`src/rtl/id_decode_pipe.sv`:
```
// id_decode_pipe
// Decode stage with a built-in ID/EX output register. Decodes an RV32I subset
// (OP, OP-IMM, LUI, AUIPC, LOAD, STORE, JAL) and reads the register file
// combinationally. It builds ALU operands and control, and inserts bubbles for
// load-use hazards. Valid/ready handshakes are used on both sides.
//
// Optional feature: define ID_FWD_EN to add an execute-stage forwarding port.
// A forwarded value replaces register file data for rs1/rs2 on an address match.
//
// Ports
//   clk, rst                     clock, synchronous active-high reset
//   in_valid_i / in_ready_o      upstream handshake (IF/ID register)
//   in_pc_i, in_inst_i           instruction PC and word
//   flush_i                      kill held and incoming instruction
//   reg{1,2}_raddr_o             rs1/rs2 addresses, combinational from in_inst_i
//   reg{1,2}_rdata_i             register file data, same cycle
//   ex_fwd_{we,waddr,wdata}_i    forwarding port (ID_FWD_EN only)
//   out_valid_o / out_ready_i    downstream handshake (execute stage)
//   out_pc_o, op_a_o, op_b_o     PC and ALU operands
//   st_data_o                    store data
//   reg_waddr_o, reg_we_o        destination register and write enable
//   mem_re_o, mem_we_o           load / store flags
//   illegal_o                    undecodable instruction
//   alu_ctrl_o                   ADD=0 SUB=1 SLL=2 SLT=3 SLTU=4 XOR=5 SRL=6
//                                SRA=7 OR=8 AND=9 PASSB=10
module id_decode_pipe #(
    parameter int XLEN    = 32,
    parameter int RADDR_W = 5
) (
    input  logic               clk,
    input  logic               rst,
    input  logic               in_valid_i,
    output logic               in_ready_o,
    input  logic [XLEN-1:0]    in_pc_i,
    input  logic [31:0]        in_inst_i,
    input  logic               flush_i,
    output logic [RADDR_W-1:0] reg1_raddr_o,
    output logic [RADDR_W-1:0] reg2_raddr_o,
    input  logic [XLEN-1:0]    reg1_rdata_i,
    input  logic [XLEN-1:0]    reg2_rdata_i,
`ifdef ID_FWD_EN
    input  logic               ex_fwd_we_i,
    input  logic [RADDR_W-1:0] ex_fwd_waddr_i,
    input  logic [XLEN-1:0]    ex_fwd_wdata_i,
`endif
    output logic               out_valid_o,
    input  logic               out_ready_i,
    output logic [XLEN-1:0]    out_pc_o,
    output logic [XLEN-1:0]    op_a_o,
    output logic [XLEN-1:0]    op_b_o,
    output logic [XLEN-1:0]    st_data_o,
    output logic [RADDR_W-1:0] reg_waddr_o,
    output logic               reg_we_o,
    output logic               mem_re_o,
    output logic               mem_we_o,
    output logic               illegal_o,
    output logic [4:0]         alu_ctrl_o
);

    localparam logic [6:0] OPC_OP    = 7'b0110011;
    localparam logic [6:0] OPC_OPIMM = 7'b0010011;
    localparam logic [6:0] OPC_LUI   = 7'b0110111;
    localparam logic [6:0] OPC_AUIPC = 7'b0010111;
    localparam logic [6:0] OPC_LOAD  = 7'b0000011;
    localparam logic [6:0] OPC_STORE = 7'b0100011;
    localparam logic [6:0] OPC_JAL   = 7'b1101111;

    localparam logic [4:0] ALU_ADD   = 5'd0;
    localparam logic [4:0] ALU_SUB   = 5'd1;
    localparam logic [4:0] ALU_SLL   = 5'd2;
    localparam logic [4:0] ALU_SLT   = 5'd3;
    localparam logic [4:0] ALU_SLTU  = 5'd4;
    localparam logic [4:0] ALU_XOR   = 5'd5;
    localparam logic [4:0] ALU_SRL   = 5'd6;
    localparam logic [4:0] ALU_SRA   = 5'd7;
    localparam logic [4:0] ALU_OR    = 5'd8;
    localparam logic [4:0] ALU_AND   = 5'd9;
    localparam logic [4:0] ALU_PASSB = 5'd10;

    localparam logic [0:0] LD_NONE   = 1'b0;
    localparam logic [0:0] LD_SHADOW = 1'b1;

    // ------------------------------------------------------------------
    // Instruction fields
    // ------------------------------------------------------------------
    logic [6:0]         opcode;
    logic [2:0]         funct3;
    logic [6:0]         funct7;
    logic [RADDR_W-1:0] rd, rs1, rs2;
    logic [XLEN-1:0]    imm_i, imm_s, imm_u, shamt;

    assign opcode = in_inst_i[6:0];
    assign funct3 = in_inst_i[14:12];
    assign funct7 = in_inst_i[31:25];
    assign rd     = RADDR_W'(in_inst_i[11:7]);
    assign rs1    = RADDR_W'(in_inst_i[19:15]);
    assign rs2    = RADDR_W'(in_inst_i[24:20]);
    assign imm_i  = XLEN'($signed(in_inst_i[31:20]));
    assign imm_s  = XLEN'($signed({in_inst_i[31:25], in_inst_i[11:7]}));
    assign imm_u  = XLEN'($signed({in_inst_i[31:12], 12'b0}));
    assign shamt  = XLEN'(in_inst_i[24:20]);

    assign reg1_raddr_o = rs1;
    assign reg2_raddr_o = rs2;

    // ------------------------------------------------------------------
    // Operand sources (optionally bypassed from execute)
    // ------------------------------------------------------------------
    logic [XLEN-1:0] rs1_val, rs2_val;

`ifdef ID_FWD_EN
    logic fwd_ok;
    assign fwd_ok  = ex_fwd_we_i & (ex_fwd_waddr_i != '0);
    assign rs1_val = (fwd_ok && ex_fwd_waddr_i == rs1) ? ex_fwd_wdata_i : reg1_rdata_i;
    assign rs2_val = (fwd_ok && ex_fwd_waddr_i == rs2) ? ex_fwd_wdata_i : reg2_rdata_i;
`else
    assign rs1_val = reg1_rdata_i;
    assign rs2_val = reg2_rdata_i;
`endif

    // ------------------------------------------------------------------
    // Decode
    // ------------------------------------------------------------------
    logic [XLEN-1:0] op_a_d, op_b_d, st_d;
    logic            we_d, re_d, wm_d, ill_d, use1_d, use2_d;
    logic [4:0]      alu_d;

    always_comb begin
        op_a_d = '0;
        op_b_d = '0;
        st_d   = '0;
        we_d   = 1'b0;
        re_d   = 1'b0;
        wm_d   = 1'b0;
        ill_d  = 1'b0;
        use1_d = 1'b0;
        use2_d = 1'b0;
        alu_d  = ALU_ADD;
        case (opcode)
            OPC_OP: begin
                if (funct7 == 7'h00 || funct7 == 7'h20) begin
                    use1_d = 1'b1;
                    use2_d = 1'b1;
                    op_a_d = rs1_val;
                    op_b_d = rs2_val;
                    we_d   = 1'b1;
                    case (funct3)
                        3'b000:  alu_d = funct7[5] ? ALU_SUB : ALU_ADD;
                        3'b001:  alu_d = ALU_SLL;
                        3'b010:  alu_d = ALU_SLT;
                        3'b011:  alu_d = ALU_SLTU;
                        3'b100:  alu_d = ALU_XOR;
                        3'b101:  alu_d = funct7[5] ? ALU_SRA : ALU_SRL;
                        3'b110:  alu_d = ALU_OR;
                        default: alu_d = ALU_AND;
                    endcase
                end else begin
                    ill_d = 1'b1;
                end
            end
            OPC_OPIMM: begin
                use1_d = 1'b1;
                op_a_d = rs1_val;
                // Shifts carry shamt in the imm field; bit 30 only picks SRA.
                op_b_d = (funct3 == 3'b001 || funct3 == 3'b101) ? shamt : imm_i;
                we_d   = 1'b1;
                case (funct3)
                    3'b000:  alu_d = ALU_ADD;
                    3'b001:  alu_d = ALU_SLL;
                    3'b010:  alu_d = ALU_SLT;
                    3'b011:  alu_d = ALU_SLTU;
                    3'b100:  alu_d = ALU_XOR;
                    3'b101:  alu_d = in_inst_i[30] ? ALU_SRA : ALU_SRL;
                    3'b110:  alu_d = ALU_OR;
                    default: alu_d = ALU_AND;
                endcase
            end
            OPC_LUI: begin
                op_b_d = imm_u;
                alu_d  = ALU_PASSB;
                we_d   = 1'b1;
            end
            OPC_AUIPC: begin
                op_a_d = in_pc_i;
                op_b_d = imm_u;
                we_d   = 1'b1;
            end
            OPC_LOAD: begin
                use1_d = 1'b1;
                op_a_d = rs1_val;
                op_b_d = imm_i;
                re_d   = 1'b1;
                we_d   = 1'b1;
            end
            OPC_STORE: begin
                use1_d = 1'b1;
                use2_d = 1'b1;
                op_a_d = rs1_val;
                op_b_d = imm_s;
                st_d   = rs2_val;
                wm_d   = 1'b1;
            end
            OPC_JAL: begin
                op_a_d = in_pc_i;
                op_b_d = XLEN'(4);
                we_d   = 1'b1;
            end
            default: ill_d = 1'b1;
        endcase
        if (rd == '0) we_d = 1'b0;
    end

    // ------------------------------------------------------------------
    // Output register and load-use tracking
    // ------------------------------------------------------------------
    logic               out_valid_q;
    logic [XLEN-1:0]    pc_q, op_a_q, op_b_q, st_q;
    logic [RADDR_W-1:0] waddr_q;
    logic               we_q, re_q, wm_q, ill_q;
    logic [4:0]         alu_q;
    logic [0:0]         state_q, state_d;
    logic [RADDR_W-1:0] shadow_rd_q, shadow_rd_d;

    logic ld_held, ld_leave, hazard, accept;

    // A load with a real destination sitting in the output register.
    assign ld_held  = out_valid_q & re_q & (waddr_q != '0);
    assign ld_leave = ld_held & out_ready_i;

    function automatic logic pending(input logic [RADDR_W-1:0] r,
                                     input logic ld_h, input logic [RADDR_W-1:0] held_rd,
                                     input logic shadow, input logic [RADDR_W-1:0] sh_rd);
        return (r != '0) && ((ld_h && r == held_rd) || (shadow && r == sh_rd));
    endfunction

    assign hazard = (use1_d & pending(rs1, ld_held, waddr_q, state_q == LD_SHADOW, shadow_rd_q)) |
                    (use2_d & pending(rs2, ld_held, waddr_q, state_q == LD_SHADOW, shadow_rd_q));

    assign in_ready_o = !hazard && !flush_i && (!out_valid_q || out_ready_i);
    assign accept     = in_valid_i & in_ready_o;

    // The shadow covers the cycle after a load leaves, while its data is
    // still in flight in execute. A load leaving during a shadow cycle
    // re-arms it with the new rd.
    always_comb begin
        state_d     = LD_NONE;
        shadow_rd_d = shadow_rd_q;
        if (!flush_i && ld_leave) begin
            state_d     = LD_SHADOW;
            shadow_rd_d = waddr_q;
        end
    end

    always_ff @(posedge clk) begin
        if (rst) begin
            out_valid_q <= 1'b0;
            pc_q        <= '0;
            op_a_q      <= '0;
            op_b_q      <= '0;
            st_q        <= '0;
            waddr_q     <= '0;
            we_q        <= 1'b0;
            re_q        <= 1'b0;
            wm_q        <= 1'b0;
            ill_q       <= 1'b0;
            alu_q       <= ALU_ADD;
            state_q     <= LD_NONE;
            shadow_rd_q <= '0;
        end else begin
            state_q     <= state_d;
            shadow_rd_q <= shadow_rd_d;
            if (flush_i) begin
                out_valid_q <= 1'b0;
            end else if (accept) begin
                out_valid_q <= 1'b1;
                pc_q        <= in_pc_i;
                op_a_q      <= op_a_d;
                op_b_q      <= op_b_d;
                st_q        <= st_d;
                waddr_q     <= rd;
                we_q        <= we_d;
                re_q        <= re_d;
                wm_q        <= wm_d;
                ill_q       <= ill_d;
                alu_q       <= alu_d;
            end else if (out_ready_i) begin
                out_valid_q <= 1'b0;
            end
        end
    end

    assign out_valid_o = out_valid_q;
    assign out_pc_o    = pc_q;
    assign op_a_o      = op_a_q;
    assign op_b_o      = op_b_q;
    assign st_data_o   = st_q;
    assign reg_waddr_o = waddr_q;
    assign reg_we_o    = we_q;
    assign mem_re_o    = re_q;
    assign mem_we_o    = wm_q;
    assign illegal_o   = ill_q;
    assign alu_ctrl_o  = alu_q;

endmodule

```
`config.mk`:
```
export PLATFORM = asap7
export DESIGN_NAME = id_decode_pipe
export DESIGN_NICKNAME = d
export VERILOG_FILES = /design/src/rtl/id_decode_pipe.sv
export SDC_FILE = /design/constraint.sdc
export NUM_CORES = 1
export LEC_CHECK = 0
export BUFFER_PORTS_ARGS = -buffer_cell BUFx3_ASAP7_75t_R
export CAP_MARGIN = 10
export CORE_MARGIN = 1
export CORE_UTILIZATION = 40
export CORNER = BC
export DETAILED_ROUTE_END_ITERATION = 8
export GPL_TIMING_DRIVEN = 0
export PLACE_DENSITY = 0.66
export SKIP_CTS_REPAIR_TIMING = 1
export SLEW_MARGIN = 20
export SYNTH_ARGS = -nofsm -noshare
export SYNTH_HDL_FRONTEND = slang
export SYNTH_SLANG_ARGS = --single-unit
```
`constraint.sdc`:
```
# times in ps, capacitances in fF
create_clock -name clk -period 260 [get_ports clk]
set_input_delay 26 -clock clk [delete_from_list [all_inputs] [get_ports clk]]
set_output_delay 26 -clock clk [all_outputs]
set_load 5 [all_outputs]
```
==> flow_metrics.tcl, run 1 <==
set metrics [dict create \
    rows 63 \
    critPathArrivalTime_ps 279 \
    layout_worst_path_cycle_share 1.17 \
    rrSetupSlack_ps -6 \
    synth_area_leaders "DFFHQNx1 (36%), OA211x2 (8.9%), OR4x1 (7.8%)" \
    ios 287 \
    avgSynthCellArea_um2 0.132 \
    fp.dieW_um 19.3 \
    crit_required_ps 234 \
    grt_pass1_vias 9354 \
    status "finished, violations left" \
    rr_startpoint "reg_waddr_o[4]" \
    die_area_um2 371 \
    wl_m4_um 537 \
    fin_tns_setup_ps -119 \
    grt_max_degree 18 \
    clk_latency_ps 64 \
    final-hold-violation-count 0 \
    hp-start "in_inst_i[9]" \
    rsz0062_at_grt "true" \
    drc 0 \
    max_freq_mhz 3280 \
    track_usage 0.114 \
    end_kind "output pin" \
    r2r_cells 11 \
    post-dp-hpwl_mm 2.77 \
    final_area_um2 172 \
    final_util 0.586 \
    worst_slack_ps -44.6 \
    nFillCells 1493 \
    synth.largest_area_cell "DFFHQNx1" \
    cts.sinks 148 \
    hold_ws_ps 1.02 \
    path_class "flop to output pin" \
    clock_path_buffers 2 \
    dr_wl_m3_mm 1.74 \
    reg2reg_to "op_b_o[26]" \
    core_area_um2 293 \
    die_y_um 19.3 \
    ys_ff_latch 148 \
    peakVddDrop_mv 5.60 \
    cap_violations 0 \
    routedWlPerCell_um 2.49 \
    viasPerCell 7.23 \
    htreeDepth 4 \
    power.total_uw 2320 \
    ys_seq_area_frac 0.362 \
    syn_nets 1034 \
    hold_path_class "input pin to flop" \
    synthCells 901 \
    pwr_density_cell_nw_per_um2 13500 \
    first_pass_iters 4 \
    numPortBuffers 282 \
    worstPathMaxFanout 4 \
    period_minus_slack_ps 305 \
    async_flop_share 0 \
    grt_pass1_wl_mm 5.20 \
    layout-drive-gt1-share 0.570 \
    ys_types 38 \
    postPlaceCellArea_um2 148 \
    gp_congestion 0.603 \
    ant_nets 0 \
    whs_path_depth 3 \
    synth.top_cell.area_share 0.362 \
    m2_length_mm 1.37 \
    yosysWarnings 1 \
    insertedDiodeCount 0 \
    globalRouteOverflowTotal 0 \
    finalSetupViolations 23 \
    drtIter0Drc 278 \
    slew_violations 0 \
    maxSlewHeadroom 0.829 \
    cts-buffers-inserted 17 \
    cts_tree "done" \
    syn_area_um2 119 \
    failed_checks "negative setup slack" \
    leakagePower_uw 0.119 \
    synth_flop_cell "DFFHQNx1" \
    num_vias 11062 \
    worst_pin_slew_ps 54.8 \
    worst_clock_skew_ps 4.92 \
    finalWirelength_mm 3.80 \
    syn2layout_area_growth_pct 44.0 \
    startpoint_type "flop" \
    root_buffer "BUFx4" \
    initial_utilization 0.407 \
    layout.nets 1523 \
    clk_pin_slew_ps 14 \
    min_to "reg_waddr_o[2]" \
]
[critical path, cell delays in order (launching register included)]
cell and delay, ps:
DFFHQNx1 46, XNOR2x2 29, OR4x1 23, OR4x1 31
AO221x1 27, BUFx6f 16, BUFx12f 13, AND2x4 13
BUFx6f 13
[cells by family after synthesis]
| group | count (synthesis) | share of synthesized area |
|---|---|---|
| buffers and inverters | 255 | 0.121 |
| AOI/OAI and AO/OA | 267 | 0.321 |
| DFF | 148 | 0.362 |
| xor gates and xnor gates | 17 | 0.0229 |
| other | 1 | 0.000367 |
| and+or+nand+nor | 213 | 0.173 |
[worst max path at each step]
stage	end	depth (start not counted)	slack [ps]	start
floorplan	in_ready_o	7	11	shadow_rd_q[3]
global placement	in_ready_o	8	-18	reg_waddr_o[3]
detailed placement	in_ready_o	8	-18	reg_waddr_o[1]
CTS	in_ready_o	8	-88	reg_waddr_o[1]
global route	in_ready_o	8	-50	reg_waddr_o[4]
finish	in_ready_o	8	-45	shadow_rd_q[2]
[sequential cells by signal (all words and copies together), names as in the netlist, 4 cells and up]
signal and flops:
op_a_o 32, op_b_o 32, out_pc_o 32, st_data_o 32
reg_waddr_o 5, shadow_rd_q 5, alu_ctrl_o 4
[cell type report]
class / instances / area, um2 / area share
Clock buffer: 17 / 3.37 / 0.0196
Sequential cell: 148 / 43.2 / 0.252
Inverter: 155 / 6.78 / 0.0395
Timing Repair Buffer: 471 / 39.9 / 0.233
Tie cell: 1 / 0.0437 / 0.000255
Tap cell: 126 / 3.67 / 0.0214
Multi-Input combinational cell: 497 / 61.8 / 0.360
Clock inverter: 15 / 3.25 / 0.0189
Buffer: 99 / 9.61 / 0.0560
[stage by stage]
stage / std cells / setup slack, ps
after global placement: 1309 / -17.6
after global routing: 1529 / -50.3
after floorplan: 901 / 10.6
after detailed placement: 1309 / -18.3
after CTS: 1341 / -87.8
final: 1529 / -44.6
[cells in the mapped netlist, types with 5 or more instances]
cell and n:
AND4x1 6, AO21x1 8, AO22x1 39, AO31x2 32
AOI221x1 21, AOI22x1 21, BUFx2 85, BUFx3 10
BUFx4f 5, DFFHQNx1 148, INVx1 155, NAND2x1 41
NOR2x1 12, OA211x2 91, OA21x2 6, OAI21x1 32
OR2x2 34, OR3x1 6, OR4x1 91, OR5x1 5
XNOR2x2 17
[cells in the final DEF (no fill, tap or decap), types with 5 or more instances in the layout]
cell,synthesis,routed
AND4x1,6,6
AO21x1,8,8
AO22x1,39,39
AO31x2,32,32
AOI221x1,21,21
AOI22x1,21,21
BUFx10,0,17
BUFx12f,0,8
BUFx2,85,211
BUFx3,10,323
BUFx4f,5,10
BUFx6f,0,16
DFFHQNx1,148,146
INVx1,155,155
NAND2x1,41,41
NOR2x1,12,12
OA211x2,91,91
OA21x2,6,6
OAI21x1,32,32
OR2x2,34,34
OR3x1,6,6
OR4x1,91,91
OR5x1,5,5
XNOR2x2,17,17
[metal layers]
metal / vias up / track usage / part of all wire
M1: 4192 / - / -
M2: 5858 / 0.256 / 0.36
M3: 843 / 0.209 / 0.46
M4: 169 / 0.0584 / 0.14
M5: 0 / 0.0378 / 0.042
M6: 0 / 0 / 0
M7: - / 0 / 0
[where the power goes]
part | switching [uW] | leakage (uW) | total, uW | internal (uW)
logic | 266 | 0.0901 | 528 | 262
clock network | 451 | 0.00481 | 872 | 421
registers | 17.8 | 0.0242 | 925 | 907
total | 735 | 0.119 | 2320 | 1590
(Power assumes the default switching activity.)
==> run 2, diff against run 1 <==
- ABC_AREA: unset -> 1
- PLACE_DENSITY: 0.66 -> unset
==> run 2 against run 1 <==
Effect of this change: the run still ends with negative setup slack unresolved; non-clock buffer count increased by 24; via count increased by 0.79%; sequential share of layout area decreased by 3.5 points; worst setup slack improved by 26 ps; design area increased by 16%; worst hold slack got worse by 0.37 ps; sequential power increased by 2%; critical endpoint unchanged.
==> flow_metrics.tcl, run 2 <==
set metrics [dict create \
    most-common-layout-cells "BUFx3 (319), BUFx2 (224), INVx1 (178), OAI21x1 (157), DFFHQNx1 (145)" \
    slew_violations 0 \
    rows 69 \
    worstPathMaxFanout 6 \
    dr_wl_m3_mm 1.79 \
    root_buffer "BUFx4" \
    htreeDepth 4 \
    seq_area_um2 43.2 \
    final_common_cell "BUFx3" \
    routedWlPerCell_um 2.19 \
    ys_types 37 \
    final_area_um2 200 \
    synth.largest_area_cell "DFFHQNx1" \
    yosysWarnings 1 \
    cts-buffers-inserted 17 \
    crit_required_ps 234 \
    cp_top_family "simple AND/OR/NAND/NOR gates" \
    max_freq_mhz 3590 \
    worstPathBufferInverterCount 3 \
    layout-drive-gt1-share 0.545 \
    final_util 0.567 \
    synthCells 1103 \
    worstPathCellList "BUFx3, XOR2x2, NAND3x1, NOR3x1, NOR2x1, NOR2x1, NOR2x2, BUFx6f, BUFx6f" \
    fin_tns_setup_ps -71.3 \
    final-hold-violation-count 0 \
    cts.sinks 148 \
    first_pass_iters 5 \
    async_flop_share 0 \
    rsz0062_at_grt "true" \
    m2_length_mm 1.58 \
    ant_nets 0 \
    clk_latency_ps 63 \
    multiInputGateArea_um2 82.7 \
    period_minus_slack_ps 279 \
    syn2layout_area_growth_pct 39.2 \
    ios 287 \
    drtIter0Drc 128 \
    syn_area_um2 143 \
    globalRouteOverflowTotal 0 \
    pwr_density_cell_nw_per_um2 13700 \
    avgSynthCellArea_um2 0.130 \
    track_usage 0.0990 \
    critPathSlowestCell "DFFHQNx2" \
    power.total_uw 2730 \
    grt_max_degree 17 \
    layout_worst_path_cycle_share 1.07 \
    startpoint_type "flop" \
    insertedDiodeCount 0 \
    peakVddDrop_mv 5.69 \
    viasPerCell 6.27 \
    num_vias 11149 \
    path_class "flop to output pin" \
    cap_violations 0 \
    syn_nets 1236 \
    ys_seq_area_frac 0.301 \
    fp.dieW_um 20.9 \
    postPlaceCellArea_um2 172 \
    layout.nets 1761 \
    finalSetupViolations 12 \
    worst_clock_skew_ps 3.67 \
    synth_flop_cell "DFFHQNx1" \
    failed_checks "negative setup slack" \
    ys_ff_latch 148 \
    hold_path_class "input pin to flop" \
    die_area_um2 438 \
    synth.top_cell.area_share 0.301 \
    wl_m4_um 362 \
    synthTopCellsByCount "INVx1 (180), OAI21x1 (157), DFFHQNx1 (148)" \
    nFillCells 1874 \
    die_y_um 20.9 \
    clk_pin_slew_ps 13 \
    post-dp-hpwl_mm 2.95 \
    numPortBuffers 279 \
    yosysMostFrequentCell "INVx1" \
    core_area_um2 352 \
    clock_path_buffers 2 \
    maxSlewHeadroom 0.785 \
    worst_pin_slew_ps 68.9 \
    status "finished, violations left" \
    leakagePower_uw 0.145 \
    worst_slack_ps -18.8 \
    grt_pass1_wl_mm 5.33 \
    slowest_delay_ps 53 \
    cts_tree "done" \
    critPathArrivalTime_ps 253 \
    drc 0 \
    gp_congestion 0.578 \
    initial_utilization 0.407 \
    finalWirelength_mm 3.90 \
    grt_pass1_vias 9673 \
    end_kind "output pin" \
    synth_area_leaders "DFFHQNx1 (30%), OAI21x1 (13%), NOR2x2 (7.5%)" \
]
==> run 2: per-stage QoR <==
stage,cells,setup slack (ps),hold slack [ps]
2_1_floorplan,1103,31.0,30.6
3_3_place_gp,1520,-2.04,43.5
3_5_place_dp,1520,-2.72,43.4
4_1_cts,1551,-58.6,-26.4
5_1_grt,1778,-29.1,0.0448
6_report,1778,-18.8,0.644
==> run 2: layout make-up <==
type,count,area share
flip-flops and latches,148,0.216
well taps,138,0.0202
tie cells,1,0.000219
clock buffers,25,0.0287
plain buffers,87,0.0533
inverters,182,0.0403
multi-input cells,684,0.414
clock inverters,6,0.00278
repair buffers,507,0.224
==> run 2: kinds of logic (layout without fill, tap and decap cells) <==
logic type,after synthesis,count (layout),share of synthesized area
buffers and inverters,270,807,0.124
AND/OR/NAND/NOR,381,381,0.320
flip-flops,148,148,0.301
XOR/XNOR,16,16,0.0179
other,1,1,0.000305
AO/OA/AOI/OAI,287,287,0.237
==> run 2: worst paths after layout <==
path	from	end	slack [ps]	depth (start not counted)
setup reg to reg	reg_waddr_o[4]	op_a_o[23]	-7	14
hold reg to reg	st_data_o[1]	st_data_o[1]	44	3
hold / removal	in_inst_i[23]	op_b_o[23]	0.6	5
setup / recovery	reg_waddr_o[0]	in_ready_o	-19	9
==> run 2: power by group <==
group | internal [uW] | switching [uW]
clock | 644 | 375
combinational | 388 | 380
sequential | 910 | 29.1
==> run 2: tightest hold or removal path, stage by stage <==
cell     delay (ps)
BUFx4f           14
AOI22x1          10
NAND2x1           6
OAI21x1           8
NOR2x1            7
==> run 2: layer usage <==
metal,GRT usage,vias up,share of wire
M1,-,4526,-
M2,0.226,5894,0.41
M3,0.183,565,0.46
M4,0.0457,164,0.093
M5,0.0322,0,0.041
M6,0,0,0
M7,0,-,0
==> run 3, diff against run 2 <==
- MAX_ROUTING_LAYER: unset -> M5
- TNS_END_PERCENT: unset -> 30
==> run 3 against run 2 <==
Effect of this change: the flow still finishes with violations (negative setup slack); cell count decreased by 0.11%; critical path depth unchanged; worst hold slack improved by 0.76 ps; utilization decreased by 0.47 points; clock skew increased by 0.32 ps; global-route usage increased by 3.0 points; register-to-register slack about the same; sequential power about the same; worst setup slack improved by 0.27 ps; count of clock-buffer cells in the layout unchanged; wire length decreased by 1.7%; critical path type unchanged; largest power group unchanged; highest routed layer unchanged.
==> flow_metrics.tcl, run 3 (synthesized netlist as in run 2, its figures left out) <==
set metrics [dict create \
    status "finished, violations left" \
    failed_checks "negative setup slack" \
    numPortBuffers 279 \
    rrSetupSlack_ps -7 \
    die_y_um 20.9 \
    layout_worst_path_cycle_share 1.07 \
    fin_tns_setup_ps -206 \
    wl_m4_um 344 \
    slowest_delay_ps 52 \
    min_to "op_b_o[23]" \
    end_kind "output pin" \
    path_class "flop to output pin" \
    startpoint_type "flop" \
    drtIter0Drc 181 \
    critPathArrivalTime_ps 252 \
    grt_pass1_vias 9631 \
    fp.dieW_um 20.9 \
    power.total_uw 2710 \
    htreeDepth 4 \
    clock_path_buffers 2 \
    insertedDiodeCount 0 \
    place_ws_ps -2.88 \
    clk_latency_ps 63 \
    gp_congestion 0.630 \
    die_area_um2 438 \
    ios 287 \
    final_util 0.562 \
    most-common-layout-cells "BUFx3 (320), BUFx2 (231), INVx1 (178), OAI21x1 (157), DFFHQNx1 (145)" \
    initial_utilization 0.407 \
    num_vias 11128 \
    max_freq_mhz 3590 \
    core_area_um2 352 \
    m2_length_mm 1.57 \
    cts-buffers-inserted 17 \
    maxSlewHeadroom 0.734 \
    routedWlPerCell_um 2.16 \
    final_common_cell "BUFx3" \
    peakVddDrop_mv 5.67 \
    cap_violations 0 \
    drc 0 \
    worstPathBufferInverterCount 3 \
    worstPathMaxFanout 6 \
    finalWirelength_mm 3.83 \
    rows 69 \
    leakagePower_uw 0.143 \
    crit_required_ps 234 \
    dr_wl_m3_mm 1.76 \
    critPathSlowestCell "DFFHQNx2" \
    cts_tree "done" \
    clk_pin_slew_ps 13 \
    grt_max_degree 17 \
    viasPerCell 6.27 \
    cp_top_family "simple AND/OR/NAND/NOR gates" \
    first_pass_iters 4 \
    worst_clock_skew_ps 3.99 \
    hp-start "in_inst_i[23]" \
    period_minus_slack_ps 278 \
    pwr_density_cell_nw_per_um2 13700 \
    topRoutingLayerUsed "M5" \
    reg2reg_to "out_pc_o[26]" \
    whs_path_depth 5 \
    syn2layout_area_growth_pct 38.0 \
    rr_startpoint "reg_waddr_o[4]" \
    post-dp-hpwl_mm 2.95 \
    worst_pin_slew_ps 85.2 \
    final-hold-violation-count 0 \
    cts.sinks 148 \
    grt_pass1_wl_mm 5.33 \
    r2r_cells 13 \
    rsz0062_at_grt "true" \
    layout-drive-gt1-share 0.544 \
    root_buffer "BUFx4" \
    track_usage 0.129 \
    ant_nets 0 \
    hold_path_class "input pin to flop" \
    worstPathCellList "BUFx3, XOR2x2, NAND3x1, NOR3x1, NOR2x1, NOR2x1, NOR2x2, BUFx6f, BUFx6f" \
    globalRouteOverflowTotal 0 \
    finalSetupViolations 58 \
    slew_violations 0 \
    layout.nets 1759 \
    worst_slack_ps -18.5 \
]
-- run 3: where the power goes --
| part | total (uW) | switching (uW) | internal (uW) |
|---|---|---|---|
| clock network | 1020 | 376 | 644 |
| logic | 756 | 376 | 380 |
| registers | 939 | 29.0 | 910 |
-- run 3: metal layers --
layer | global-route usage | vias to the layer above
M7 | - | -
M6 | - | 0
M5 | 0.0314 | 0
M4 | 0.0422 | 172
M3 | 0.184 | 584
M2 | 0.229 | 5850
M1 | - | 4522
-- run 3: through the flow --
stage / instance area, um2 / instances / hold WS (ps)
global route: 198 / 1776 / -0.209
global placement: 172 / 1520 / 43.5
floorplan: 143 / 1103 / 30.6
detailed placement: 172 / 1520 / 43.4
finish: 198 / 1776 / 1.41
CTS: 178 / 1551 / -26.5
-- run 3: how the worst max path moves through the flow --
| stage | slack, ps | cells past startpoint | to | startpoint |
|---|---|---|---|---|
| floorplan | 31 | 11 | reg_waddr_o[0] | reg_waddr_o[4] |
| global placement | -2 | 11 | op_b_o[1] | reg_waddr_o[4] |
| detailed placement | -3 | 11 | op_b_o[5] | reg_waddr_o[4] |
| CTS | -59 | 9 | in_ready_o | reg_waddr_o[0] |
| global route | -29 | 9 | in_ready_o | reg_waddr_o[0] |
| finish | -18 | 9 | in_ready_o | reg_waddr_o[0] |
-- run 3: worst min-delay path: stages --
cell and delay, ps:
BUFx4f 14, AOI22x1 10, NAND2x1 6, OAI21x1 8, NOR2x1 7
-- run 3: cell type report --
| type | count | area [um2] |
|---|---|---|
| fill | 1857 | 154 |
| multi-input combinational | 684 | 82.6 |
| sequential | 148 | 43.2 |
| timing repair buffer | 504 | 42.8 |
| buffer | 88 | 10.9 |
| inverter | 182 | 8.03 |
| clock buffer | 25 | 5.73 |
| tap | 138 | 4.02 |
| clock inverter | 6 | 0.554 |
| tie | 1 | 0.0437 |
